File: src/rtl/n8_controller_reader.sv
// rtl/n8_controller_reader.sv - N8 controller serial poller with parallel active-high button outputs
module n8_controller_reader #(
    parameter int PULSE_CYCLES = 300,
    parameter int POLL_CYCLES  = 833333
) (
    input  logic       clk,
    input  logic       reset_n,
    input  logic       n8_data,
    output logic       n8_latch,
    output logic       n8_pulse,
    output logic [7:0] buttons,
    output logic       n8_a,
    output logic       n8_b,
    output logic       n8_select,
    output logic       n8_start,
    output logic       n8_up,
    output logic       n8_down,
    output logic       n8_left,
    output logic       n8_right,
    output logic       frame_valid
);
    localparam int PHASE_W = $clog2(2 * PULSE_CYCLES);
    localparam int POLL_W  = $clog2(POLL_CYCLES);
    localparam logic [PHASE_W-1:0] LATCH_LAST = PHASE_W'(2 * PULSE_CYCLES - 1);
    localparam logic [PHASE_W-1:0] PULSE_LAST = PHASE_W'(PULSE_CYCLES - 1);
    localparam logic [POLL_W-1:0]  POLL_LAST  = POLL_W'(POLL_CYCLES - 1);

    typedef enum logic [2:0] {
        IDLE,
        LATCH,
        LOW,
        HIGH,
        UPDATE
    } state_t;

    state_t               state, state_d;
    logic [1:0]           data_sync;
    logic [POLL_W-1:0]    poll_cnt;
    logic [PHASE_W-1:0]   phase_cnt;
    logic [2:0]           bit_idx;
    logic [7:0]           shift_q, shift_d;
    logic                 tick;
    logic                 phase_done;

    assign tick = (poll_cnt == POLL_LAST);

    // Idle level of the pull-up, so a reset never looks like a pressed button
    always_ff @(posedge clk or negedge reset_n) begin
        if (!reset_n) begin
            data_sync <= 2'b11;
        end else begin
            data_sync <= {data_sync[0], n8_data};
        end
    end

    always_ff @(posedge clk or negedge reset_n) begin
        if (!reset_n) begin
            poll_cnt <= '0;
        end else begin
            poll_cnt <= tick ? '0 : poll_cnt + 1'b1;
        end
    end

    always_comb begin
        state_d    = state;
        shift_d    = shift_q;
        phase_done = 1'b0;
        case (state)
            IDLE: begin
                if (tick) state_d = LATCH;
            end
            LATCH: begin
                phase_done = (phase_cnt == LATCH_LAST);
                if (phase_done) state_d = LOW;
            end
            LOW: begin
                phase_done = (phase_cnt == PULSE_LAST);
                if (phase_done) begin
                    shift_d[bit_idx] = ~data_sync[1];
                    state_d          = (bit_idx == 3'd7) ? UPDATE : HIGH;
                end
            end
            HIGH: begin
                phase_done = (phase_cnt == PULSE_LAST);
                if (phase_done) state_d = LOW;
            end
            UPDATE: state_d = IDLE;
            default: state_d = IDLE;
        endcase
    end

    // Pin outputs are registered from the next state so they are glitch-free
    // yet still line up with the state they belong to.
    always_ff @(posedge clk or negedge reset_n) begin
        if (!reset_n) begin
            state       <= IDLE;
            phase_cnt   <= '0;
            bit_idx     <= '0;
            shift_q     <= '0;
            buttons     <= '0;
            n8_latch    <= 1'b0;
            n8_pulse    <= 1'b0;
            frame_valid <= 1'b0;
        end else begin
            state     <= state_d;
            shift_q   <= shift_d;
            phase_cnt <= (state_d != state || state == IDLE) ? '0 : phase_cnt + 1'b1;
            if (state == LATCH) begin
                bit_idx <= '0;
            end else if (state == HIGH && phase_done) begin
                bit_idx <= bit_idx + 1'b1;
            end
            // Last bit is merged in here so buttons is current while frame_valid is high
            if (state_d == UPDATE) begin
                buttons <= shift_d;
            end
            n8_latch    <= (state_d == LATCH);
            n8_pulse    <= (state_d == HIGH);
            frame_valid <= (state_d == UPDATE);
        end
    end

    assign n8_a      = buttons[0];
    assign n8_b      = buttons[1];
    assign n8_select = buttons[2];
    assign n8_start  = buttons[3];
    assign n8_up     = buttons[4];
    assign n8_down   = buttons[5];
    assign n8_left   = buttons[6];
    assign n8_right  = buttons[7];

endmodule

File: config.mk
export PLATFORM = asap7
export DESIGN_NAME = n8_controller_reader
export DESIGN_NICKNAME = d
export VERILOG_FILES = /design/src/rtl/n8_controller_reader.sv
export SDC_FILE = /design/constraint.sdc
export NUM_CORES = 1
export LEC_CHECK = 0
export ABC_AREA = 1
export BUFFER_PORTS_ARGS = -buffer_cell BUFx2_ASAP7_75t_R
export CAP_MARGIN = 15
export CORE_MARGIN = 2
export CORE_UTILIZATION = 40
export CORNER = BC
export DETAILED_ROUTE_END_ITERATION = 16
export PLACE_DENSITY_LB_ADDON = 0.25
export REMOVE_ABC_BUFFERS = 1
export SLEW_MARGIN = 20
export SYNTH_ARGS = -nofsm -noshare
export SYNTH_HDL_FRONTEND = slang
export SYNTH_SLANG_ARGS = --single-unit
File: constraint.sdc
# times in ps, capacitances in fF
create_clock -name clk -period 295 [get_ports clk]
set_input_delay 29.5 -clock clk [delete_from_list [all_inputs] [get_ports clk]]
set_output_delay 29.5 -clock clk [all_outputs]
set_load 5 [all_outputs]
==> results.md, run 1 <==
- Run status: finished clean
- Clock skew: between 3 and 4 ps
- Worst path buffer plus inverter count: 2
- Dpl cell area: about 50 um^2
- Endpoint, Worst Hold: data_sync[0]$_DFF_PN1_
- R2R Path Start: state[1]$_DFF_PN0_
- M2 wire length: 273 um
- Largest net degree at the start of global routing: between 40 and 50
- Worst path cell trace: INVx4 > AND3x1 > INVx1 > NOR2x1 > AND2x2 > NOR2x1 > AOI21x1
- Initial DRC Count: 53
- I/O pins: 22
- ANT cells: 0
- F_max: roughly 4600 MHz
- Cell variety after synth: 29
- P&R area growth vs syn: 14.2%
- Synth Cell Area: approximately 46 um^2
- Routed vias: about 2600
- Die width: between 10 and 15 um
- I/O Buffers: 21
- Root Driver: BUFx4
- Synth Instances: 321
- Routed wire length: 656 um
- R2r endpoint: buttons[5]$_DFFE_PN0P_
- Clock sink total: 56
- Tmin final: between 200 and 250 ps
- M4 wire len: between 40 and 50 um
- Maximum clock insertion buffer count: 2
- Worst Path Max Fanout: 17
- Total Routing Usage GR: 0.0389
- Total grt overflow: 0
- Fillers: approximately 570
- Hold Vio Cnt, Final: 0
- Slew HR: 0.538
- Total negative slack: 0 ps
- WHS Path Cells: 3
- Vias per inst: between 5 and 6
- Post-synthesis sequential element count: 56
- GRT M3 Usage: 0.0788
- Routed len/inst: about 1.4 um
- Dpl hpwl: approximately 510 um
- Die height: about 15 um
- Tcrit/Tclk final: 0.743
- WS Path Type: reg -> reg
- Number of remaining DRC errors: 0
- Sequential share of the synthesized area: 0.463
- Worst Hold Slack: 5.37 ps
- FP Rows: 39
- Grt peak-use layer: M2
- Ys Warns: 1
- Nets: 397
- WP depth: 7
- Die area: ~220 um^2
- Num CTS Buffers: 5
- Cts repair resizes: 0
- Top Family by Delay on Critical Path: simple AND/OR/NAND/NOR gates
- LEAKAGE: approximately 25 nW
- Max-cap violation count: 0
- Setup repair after global routing missed its margin: false
- Worst Hold Class: in -> reg
- CP max-delay cell: DFFASRHQNx1
- Final instance area: 52.4 um^2
- First-pass GRT wire length: about 1100 um
- Final Max Tran Viols: 0
- Core ar.: roughly 110 um^2
- Pre-antenna DRT Iters: 4
- CP arrival: roughly 250 ps
- GP Congestion: around 0.56
- H-tree depth: 2
- Actual slew at the worst max-slew pin: around 150 ps
- # setup viols final: 0
- Syn_area_per_cell: approximately 0.14 um^2
- CTS tree: done
- R2r setup slk: about 76 ps
- Number of global-route vias before repair: around 2500
- Req. time, crit path: approximately 330 ps
- Routed Antenna Nets: 0
- M4 Use GR: 0.0103
- Nature of the critical path startpoint: flop
- Max rail drop VDD: between 4000 and 5000 uV
- GRT M2 Usage: 0.0869
- Cell mode on critical path: NOR2x1
- Overall Power: 364 uW
- Worst hold start: n8_data
- Clock slew at reported path FFs: around 22 ps
- Reg2Reg Depth: 7
- Share of layout cells above drive strength 1: 0.218
- Max incr delay on CP: between 60 and 70 ps
- PwrDens: between 6000 and 7000 mW/mm^2
- M3 Wirelength: roughly 320 um
- Clk Latency, worst-skew pair: 45 ps
- Crit. End Element: flop
- Initial Utilization: 0.409
## stage by stage
stage          cells  worst slack (ps)   util
4_1_cts          473              77.8  0.467
3_5_place_dp     463              81.6  0.456
5_1_grt          473              69.4  0.467
6_report         473              75.9  0.467
3_3_place_gp     463              84.5  0.456
2_1_floorplan    362              93.8      -
## cell families (layout without fill, tap and decap cells)
| group | after synthesis | after routing | synth area share |
|---|---|---|---|
| and+or+nand+nor | 150 | 150 | 0.334 |
| xor gates and xnor gates | 15 | 15 | 0.0525 |
| DFF | 56 | 56 | 0.463 |
| other | 1 | 56 | 0.000954 |
| AOI/OAI and AO/OA | 29 | 29 | 0.0690 |
| buffers and inverters | 70 | 89 | 0.0808 |
## state kept, by name, summed over array words and instances (netlist names)
| register | flops |
|---|---|
| frame_valid | 1 |
| state | 3 |
| bit_idx | 3 |
| poll_cnt | 20 |
| data_sync | 2 |
| buttons | 8 |
| shift_q | 7 |
| n8_latch | 1 |
| phase_cnt | 10 |
| n8_pulse | 1 |
## area by class of cell
| cell class | instances | area (um^2) | share of cell area |
|---|---|---|---|
| clock buffer | 8 | 1.15 | 0.0220 |
| inverter | 56 | 2.52 | 0.0482 |
| multi-input combinational | 194 | 20.9 | 0.399 |
| sequential | 56 | 21.2 | 0.405 |
| tap | 78 | 2.27 | 0.0434 |
| tie | 56 | 2.45 | 0.0468 |
| timing repair buffer | 25 | 1.85 | 0.0354 |
## cells in the final DEF, fill, tap and decap left out, drive strengths merged, types with 14 or more instances in the layout
cell        n
TIEHI      56
AND2       22
NAND3      14
XOR2       14
NOR2       51
AND3       25
BUF        33
NAND2      26
DFFASRHQN  56
INV        56
## per-layer routing
| metal | share of wire | vias up |
|---|---|---|
| M7 | 0 | - |
| M6 | 0 | 0 |
| M3 | 0.49 | 81 |
| M4 | 0.067 | 8 |
| M5 | 0.024 | 0 |
| M1 | - | 1065 |
| M2 | 0.42 | 1439 |
## repair_timing
item,in CTS,in global routing
setup buffers,0,0
hold buffers,2,0
hold endpoints to repair,1,0
endpoints found under the setup margin,0,0
## cells in the mapped netlist, drive strengths merged
cell	instances	area share
DFFASRHQN	56	0.46
INV	56	0.055
NOR2	51	0.10
NAND2	26	0.050
AND3	25	0.048
AND2	22	0.042
BUF	14	0.026
NAND3	14	0.058
XOR2	14	0.049
OAI21	10	0.025
AOI21	9	0.023
AO21	6	0.011
NOR3	5	0.017
OA21	3	0.0067
OR4	2	0.0045
AND4	1	0.0025
AND5	1	0.0025
OA211	1	0.0025
OR2	1	0.0019
OR3	1	0.0019
OR5	1	0.0025
TIEHI	1	0.00095
XNOR2	1	0.0035
## tightest hold or removal path, stage by stage
cell   delay [ps]
BUFx2          10
BUFx2          12
BUFx2          12
## worst max path at each step
stage / from / to / slack (ps)
3_3_place_gp: state[1]$_DFF_PN0_ / buttons[5]$_DFFE_PN0P_ / 84
5_1_grt: state[1]$_DFF_PN0_ / buttons[5]$_DFFE_PN0P_ / 69
3_5_place_dp: state[1]$_DFF_PN0_ / buttons[5]$_DFFE_PN0P_ / 82
6_report: state[1]$_DFF_PN0_ / buttons[5]$_DFFE_PN0P_ / 76
4_1_cts: state[1]$_DFF_PN0_ / buttons[5]$_DFFE_PN0P_ / 78
2_1_floorplan: poll_cnt[0]$_DFF_PN0_ / poll_cnt[14]$_DFF_PN0_ / 94
## power by group
part	leakage (nW)	switching (mW)	internal [mW]
clock network	0.989	0.0869	0.102
registers	5.70	0.000980	0.161
logic	17.9	0.0126	0.00132
total	24.6	0.100	0.264
No activity file was read; power rests on OpenSTA's default activity.
==> inputs of run 2 (changes only) <==
==> constraint.sdc (replaced) <==
# times in ps, capacitances in fF
create_clock -name clk -period 200 [get_ports clk]
set_input_delay 20 -clock clk [delete_from_list [all_inputs] [get_ports clk]]
set_output_delay 20 -clock clk [all_outputs]
set_load 5 [all_outputs]
==> run 2 against run 1 <==
The flow now finishes with violations (hold timing). Critical path depth stayed put. Sequential cell count stayed put. Worst hold slack worse by 5.6 ps. Highest routed layer unchanged.
==> results.md, run 2 (same netlist as run 1, synthesis figures left out) <==
- Run status: complete, but fails checks
- Violated checks: hold timing
- Clock network fraction of design power: 0.519 (about the same)
- Total grt overflow: 0 (unchanged)
- Largest Register: poll_cnt
- Root Driver: BUFx4
- # setup viols final: 0 (unchanged)
- Req. time, crit path: 234 ps (-91 ps)
- Num CTS Buffers: 5 (unchanged)
- PwrDens: 9620 mW/mm^2 (+38%)
- Nature of the critical path startpoint: flop
- Fin cells: 508 (+7.4%)
- GP Congestion: 0.547 (-1.5%)
- Place WS: 3.71 ps (-77.9 ps)
- Pre-antenna DRT Iters: 4 (unchanged)
- Routed vias: 2784 (+7.4%)
- Clock skew: 3.57 ps (+0.284 ps)
- Die height: 14.7 um (unchanged)
- Initial DRC Count: 42 (-21%)
- I/O pins: 22 (unchanged)
- Max-cap violation count: 0 (unchanged)
- Die area: 216 um^2 (unchanged)
- F_max: 5120 MHz (+12%)
- Final worst slack: 4.81 ps (-71.1 ps)
- Max reg flops: 20 (unchanged)
- Placed cell count: 491 (+6.0%)
- LEAKAGE: 29.9 nW (+22%)
- Biggest registers after layout: poll_cnt: 20 flops, phase_cnt: 10 flops, buttons: 8 flops
- Worst Hold Slack: -0.236 ps (-5.60 ps)
- Seq pwr share: 0.440 (-0.004)
- Internal: 390 uW (+48%)
- H-tree depth: 2 (unchanged)
- Initial Utilization: 0.409 (unchanged)
- I/O Buffers: 21 (unchanged)
- Util after Layout: 0.503 (+0.0354)
- Number of global-route vias before repair: 2608 (+6.0%)
- Highest-count cells in the layout ignoring fill and taps: DFFASRHQNx1, TIEHIx1, INVx1
- CTS tree: done
- R2r setup slk: 5 ps (-71 ps)
- Clock slew at reported path FFs: 23 ps (about the same)
- Logic pwr share: 0.040 (+0.002)
- Maximum clock insertion buffer count: 2 (unchanged)
- Clock sink total: 56 (unchanged)
- WS Path Type: reg -> reg
- Number of remaining DRC errors: 0 (unchanged)
- ANT cells: 0 (unchanged)
- P_sw: 151 uW (+51%)
- Tcrit/Tclk final: 0.976 (+0.233)
- Hold Vio Cnt, Final: 2 (+2)
- Total Routing Usage GR: 0.0410 (+0.00211)
- Clk Latency, worst-skew pair: 45 ps (about the same)
- Largest net degree at the start of global routing: 33 (-27%)
- Die width: 14.7 um (unchanged)
- Max rail drop VDD: 5170 uV (+25%)
- P&R area growth vs syn: 22.8%
- First-pass GRT wire length: 1180 um (+5.7%)
- Routed wire length: 707 um (+7.8%)
- Tmin final: 195 ps (-23.9 ps)
- Crit. End Element: flop
- Worst Path Max Fanout: 6 (-11)
- Actual slew at the worst max-slew pin: 114 ps (-33.9 ps)
- Routed len/inst: 1.39 um (+0.35%)
- Slew HR: 0.644 (+0.106)
- Final Max Tran Viols: 0 (unchanged)
- Vias per inst: 5.48 (about the same)
- Share of layout cells above drive strength 1: 0.300 (+0.0823)
- Routed Antenna Nets: 0 (unchanged)
- Nets: 432 (+8.8%)
- Dpl hpwl: 548 um (+8.2%)
- Worst Hold Class: in -> async
- Sw frac: 0.280 (+0.00383)
- FP Rows: 39 (unchanged)
- Setup repair after global routing missed its margin: true
- Core ar.: 112 um^2 (unchanged)
- CP arrival: 230 ps (-20 ps)
==> run 2: path summary, 6_finish.rpt <==
| kind | start | depth (start not counted) | end |
|---|---|---|---|
| min in group clk | n8_data | 4 | data_sync[0]$_DFF_PN1_ |
| hold reg to reg | data_sync[0]$_DFF_PN1_ | 1 | data_sync[1]$_DFF_PN1_ |
| setup reg to reg | phase_cnt[1]$_DFF_PN0_ | 7 | phase_cnt[0]$_DFF_PN0_ |
| hold / removal | reset_n | 2 | poll_cnt[13]$_DFF_PN0_ |
| max in group asynchronous | reset_n | 3 | bit_idx[2]$_DFFE_PN0P_ |
| setup / recovery | phase_cnt[1]$_DFF_PN0_ | 7 | phase_cnt[0]$_DFF_PN0_ |
==> run 2: area by class of cell <==
cell class                      instances  area, um^2
Clock buffer                            8        1.15
Tie cell                               56        2.45
Tap cell                               78        2.27
Sequential cell                        56        21.2
Fill cell                             567        55.7
Inverter                               56        2.57
Multi-Input combinational cell        195        21.7
Timing Repair Buffer                   59        4.94
==> run 2: routing by layer <==
layer / wire length [um] / global-route usage
M7: 0 / 0
M6: 0 / 0
M5: 17 / 0.0134
M4: 43 / 0.00996
M3: 346 / 0.0823
M2: 299 / 0.0941
==> run 2: critical path, cell delays in order (launching register included) <==
cell         delay [ps]
DFFASRHQNx1          51
NOR2x2               14
AND2x4               18
NAND3x2              19
NOR2x1               15
AND2x2               22
NOR2x2               15
AND4x2               28
==> run 2: repair_timing <==
item,CTS,global route
setup buffers,0,4
gates resized for setup,0,12
hold endpoints to repair,30,0
gates cloned,0,1
hold buffers,4,0
setup endpoints to repair,1,25
pin swaps,0,4
==> run 2: power groups by stage <==
stage | Clock [mW] | Sequential, mW | Combinational, mW
after floorplan | 0 | 0.246 | 0.00972
after global placement | 0 | 0.247 | 0.0200
after detailed placement | 0 | 0.247 | 0.0202
after CTS | 0.288 | 0.239 | 0.0218
after global routing | 0.297 | 0.239 | 0.0239
final | 0.281 | 0.239 | 0.0219
==> run 2: stage by stage <==
step                      power, mW  instance area [um^2]  hold WS, ps  setup TNS (ps)
after floorplan               0.256                  47.1        -5.79           -5.33
after global placement        0.267                  53.6         21.1               0
after detailed placement      0.267                  53.6         21.1               0
after CTS                     0.548                  55.1         2.96         -0.0714
after global routing          0.559                  56.3        0.709           -8.01
final                         0.542                  56.3       -0.236               0
==> inputs of run 3 (changes only) <==
--- a/config.mk
+++ b/config.mk
@@ -5,7 +5,6 @@
 export SDC_FILE = /design/constraint.sdc
 export NUM_CORES = 1
 export LEC_CHECK = 0
-export ABC_AREA = 1
 export BUFFER_PORTS_ARGS = -buffer_cell BUFx2_ASAP7_75t_R
 export CAP_MARGIN = 15
 export CORE_MARGIN = 2
@@ -14,6 +13,7 @@
 export DETAILED_ROUTE_END_ITERATION = 16
 export PLACE_DENSITY_LB_ADDON = 0.25
 export REMOVE_ABC_BUFFERS = 1
+export SKIP_CTS_REPAIR_TIMING = 1
 export SLEW_MARGIN = 20
 export SYNTH_ARGS = -nofsm -noshare
 export SYNTH_HDL_FRONTEND = slang
==> run 3 against run 2 <==
The run ends with setup timing unresolved. Utilization rose by 1.4 points. Synthesized cell count is 12% lower. Setup slack worse by 6.4 ps. Sequential share of layout area grew 2.6 points. Total power is 5.0% lower. Non-clock buffer count up 15. Combinational power up 8%. First-iteration DRC count rose by 110%. Sequential power about the same. Sequential cell count is the same. Clock power is 10% lower. Synthesized area is 7.9% lower. Critical endpoint is now phase_cnt[9]$_DFF_PN0_.
==> results.md, run 3 <==
- Commonest cells post-synth: DFFASRHQNx1, INVx1, AND2x2, BUFx2
- Die height: 14.3 um (-2.9%)
- Worst Hold Class: in -> async
- Synth Instances: 283 (-12%)
- Synth Cell Area: 42.2 um^2 (-7.9%)
- Share of layout cells above drive strength 1: 0.352 (+0.0516)
- Top cells by area, synth: DFFASRHQNx1, INVx1, AND2x2
- Worst Path Max Fanout: 3 (-3)
- Syn_area_per_cell: 0.149 um^2 (+4.4%)
- Dpl hpwl: 566 um (+3.3%)
- Total Routing Usage GR: 0.0432 (+0.00219)
- Total negative slack: -1.57 ps (-1.57 ps)
- Largest family of logic cells by synthesized area: simple AND/OR/NAND/NOR gates
- Worst path cell trace: BUFx3 > OR4x1 > OR5x1 > OR2x2 > XNOR2x2 > AND2x2
- Routed len/inst: 1.55 um (+11%)
- Max reg flops: 20 (unchanged)
- CP arrival: 236 ps (+6 ps)
- # setup viols final: 1 (+1)
- F_max: 4960 MHz (-3.2%)
- Most common cell in the netlist: DFFASRHQNx1
- Number of remaining DRC errors: 0 (unchanged)
- Max rail drop VDD: 4070 uV (-21%)
- PwrDens: 9780 mW/mm^2 (+1.6%)
- Largest Register: poll_cnt
- Actual slew at the worst max-slew pin: 101 ps (-12.7 ps)
- Hold Vio Cnt, Final: 0 (-2)
- Req. time, crit path: 234 ps (about the same)
- CP max-delay cell: DFFASRHQNx1
- Highest-count cells in the layout ignoring fill and taps: DFFASRHQNx1, TIEHIx1, BUFx3
- Util after Layout: 0.517 (+0.0137)
- Xor-xnor portion of the synthesized cell area: 0.0653 (+0.0128)
- Slew HR: 0.684 (+0.0398)
- Max-cap violation count: 0 (unchanged)
- Die width: 14.3 um (-2.9%)
- Nets: 403 (-6.7%)
- WS Path Type: reg -> reg
- First-pass GRT wire length: 1190 um (+1.3%)
- Root Driver: BUFx2
- Dominant synthesized flop cell: DFFASRHQNx1
- Routed wire length: 737 um (+4.2%)
- Top Family by Delay on Critical Path: simple AND/OR/NAND/NOR gates
- Clock sink total: 56 (unchanged)
- Tcrit/Tclk final: 1.01 (+0.0319)
- Final Max Tran Viols: 0 (unchanged)
- Place WS: -2.05 ps (-5.76 ps)
- Post-synthesis sequential element count: 56 (unchanged)
- Clk Latency, worst-skew pair: 44 ps (-2 ps)
- Total grt overflow: 0 (unchanged)
- Die area: 204 um^2 (-5.8%)
- Violated checks: setup timing
- Max incr delay on CP: 53 ps (+2 ps)
- Setup repair after global routing missed its margin: true
- Ys Warns: 1 (unchanged)
- Pre-antenna DRT Iters: 3 (-1)
- Maximum clock insertion buffer count: 2 (unchanged)
- Vias per inst: 5.88 (+7.3%)
- Initial Utilization: 0.414 (+0.00479)
- ANT cells: 0 (unchanged)
- GP Congestion: 0.522 (-4.6%)
- Sequential share of the synthesized area: 0.503 (+0.0398)
- Cell variety after synth: 32 (+10%)
- Post-synth top area cell: DFFASRHQNx1
- Biggest registers after layout: poll_cnt: 20 flops, phase_cnt: 10 flops, buttons: 8 flops
- Adder-cell share of the synthesized area: 0 (unchanged)
- Synth async-reset ratio: 1.00 (unchanged)
- Num CTS Buffers: 5 (unchanged)
- FP Rows: 37 (-5.1%)
- Crit. End Element: flop
- Number of global-route vias before repair: 2581 (-1.0%)
- Largest net degree at the start of global routing: 33 (unchanged)
- Core ar.: 102 um^2 (-9.0%)
- Fillers: 553 (-2.5%)
- Nature of the critical path startpoint: flop
- Run status: complete, but fails checks
- Top-area cell type share of the netlist area: 0.503 (+0.0398)
- Routed vias: 2794 (+0.36%)
- Initial DRC Count: 88 (+110%)
- P&R area growth vs syn: 24.7%
- Clock skew: 5.08 ps (+1.51 ps)
- H-tree depth: 2 (unchanged)
- Worst path buffer plus inverter count: 1 (+1)
- Tmin final: 202 ps (+6.38 ps)
- Worst Hold Slack: 5.89 ps (+6.13 ps)
- I/O pins: 22 (unchanged)
- Clock slew at reported path FFs: 35 ps (+12 ps)
- LEAKAGE: 29.4 nW (-1.7%)
- Final worst slack: -1.57 ps (-6.38 ps)
- Compound-Gate Fraction of Synth Area: 0.102 (+0.0332)
- CTS tree: done
- I/O Buffers: 21 (unchanged)
- Post-synthesis simple-gate area fraction: 0.251 (-0.0828)
- Routed Antenna Nets: 0 (unchanged)
-- run 3: cells by family after synthesis --
| group | after synthesis |
|---|---|
| simple gates | 111 |
| buf+inv | 59 |
| flops | 56 |
| compound gates | 39 |
| xor+xnor | 17 |
| other cells | 1 |
-- run 3: metrics by stage --
stage          instances  total power, mW  area, um^2
5_1_grt              475            0.534        52.7
4_1_cts              464            0.518        51.6
3_5_place_dp         456            0.267        50.6
6_report             475            0.515        52.7
2_1_floorplan        319            0.256        43.1
3_3_place_gp         456            0.267        50.6
-- run 3: path summary, 6_finish.rpt --
kind | cells past startpoint | slack, ps | start | to
worst max-delay path | 6 | -2 | phase_cnt[1]$_DFF_PN0_ | phase_cnt[9]$_DFF_PN0_
worst min-delay path | 3 | 6 | reset_n | phase_cnt[9]$_DFF_PN0_
worst max register to register | 6 | -2 | phase_cnt[1]$_DFF_PN0_ | phase_cnt[9]$_DFF_PN0_
worst min register to register | 1 | 33 | data_sync[0]$_DFF_PN1_ | data_sync[1]$_DFF_PN1_
max in group asynchronous | 4 | 128 | reset_n | poll_cnt[8]$_DFF_PN0_
min in group clk | 4 | 8 | n8_data | data_sync[0]$_DFF_PN1_
-- run 3: worst reg2reg max path, stage delays in order, from the launching register on --
cell and delay (ps):
DFFASRHQNx1 53, BUFx3 18, OR4x1 31, OR5x1 36, OR2x2 21, XNOR2x2 20, AND2x2 14
-- run 3: routing by layer --
metal  vias to the layer above  GRT usage  routed length [um]
M7                           -          0                   0
M6                           0          0                   0
M5                           0    0.00871                  10
M4                          16     0.0106                  44
M3                         108     0.0888                 386
M2                        1553      0.101                 295
M1                        1117          -                   -
-- run 3: layout make-up --
| type | count | area [um^2] | share of cell area |
|---|---|---|---|
| tie | 56 | 2.45 | 0.0465 |
| inverter | 40 | 1.76 | 0.0335 |
| sequential | 56 | 21.2 | 0.403 |
| timing repair buffer | 74 | 6.18 | 0.117 |
| tap | 74 | 2.16 | 0.0410 |
| clock buffer | 8 | 1.01 | 0.0191 |
| multi-input combinational | 167 | 17.9 | 0.339 |
-- run 3: where the power goes --
group / leakage, nW / total (mW) / switching, mW / internal (mW)
Sequential: 5.70 / 0.238 / 0.000575 / 0.237
Combinational: 22.9 / 0.0237 / 0.0198 / 0.00383
Clock: 0.826 / 0.253 / 0.128 / 0.125
Total: 29.4 / 0.515 / 0.148 / 0.366
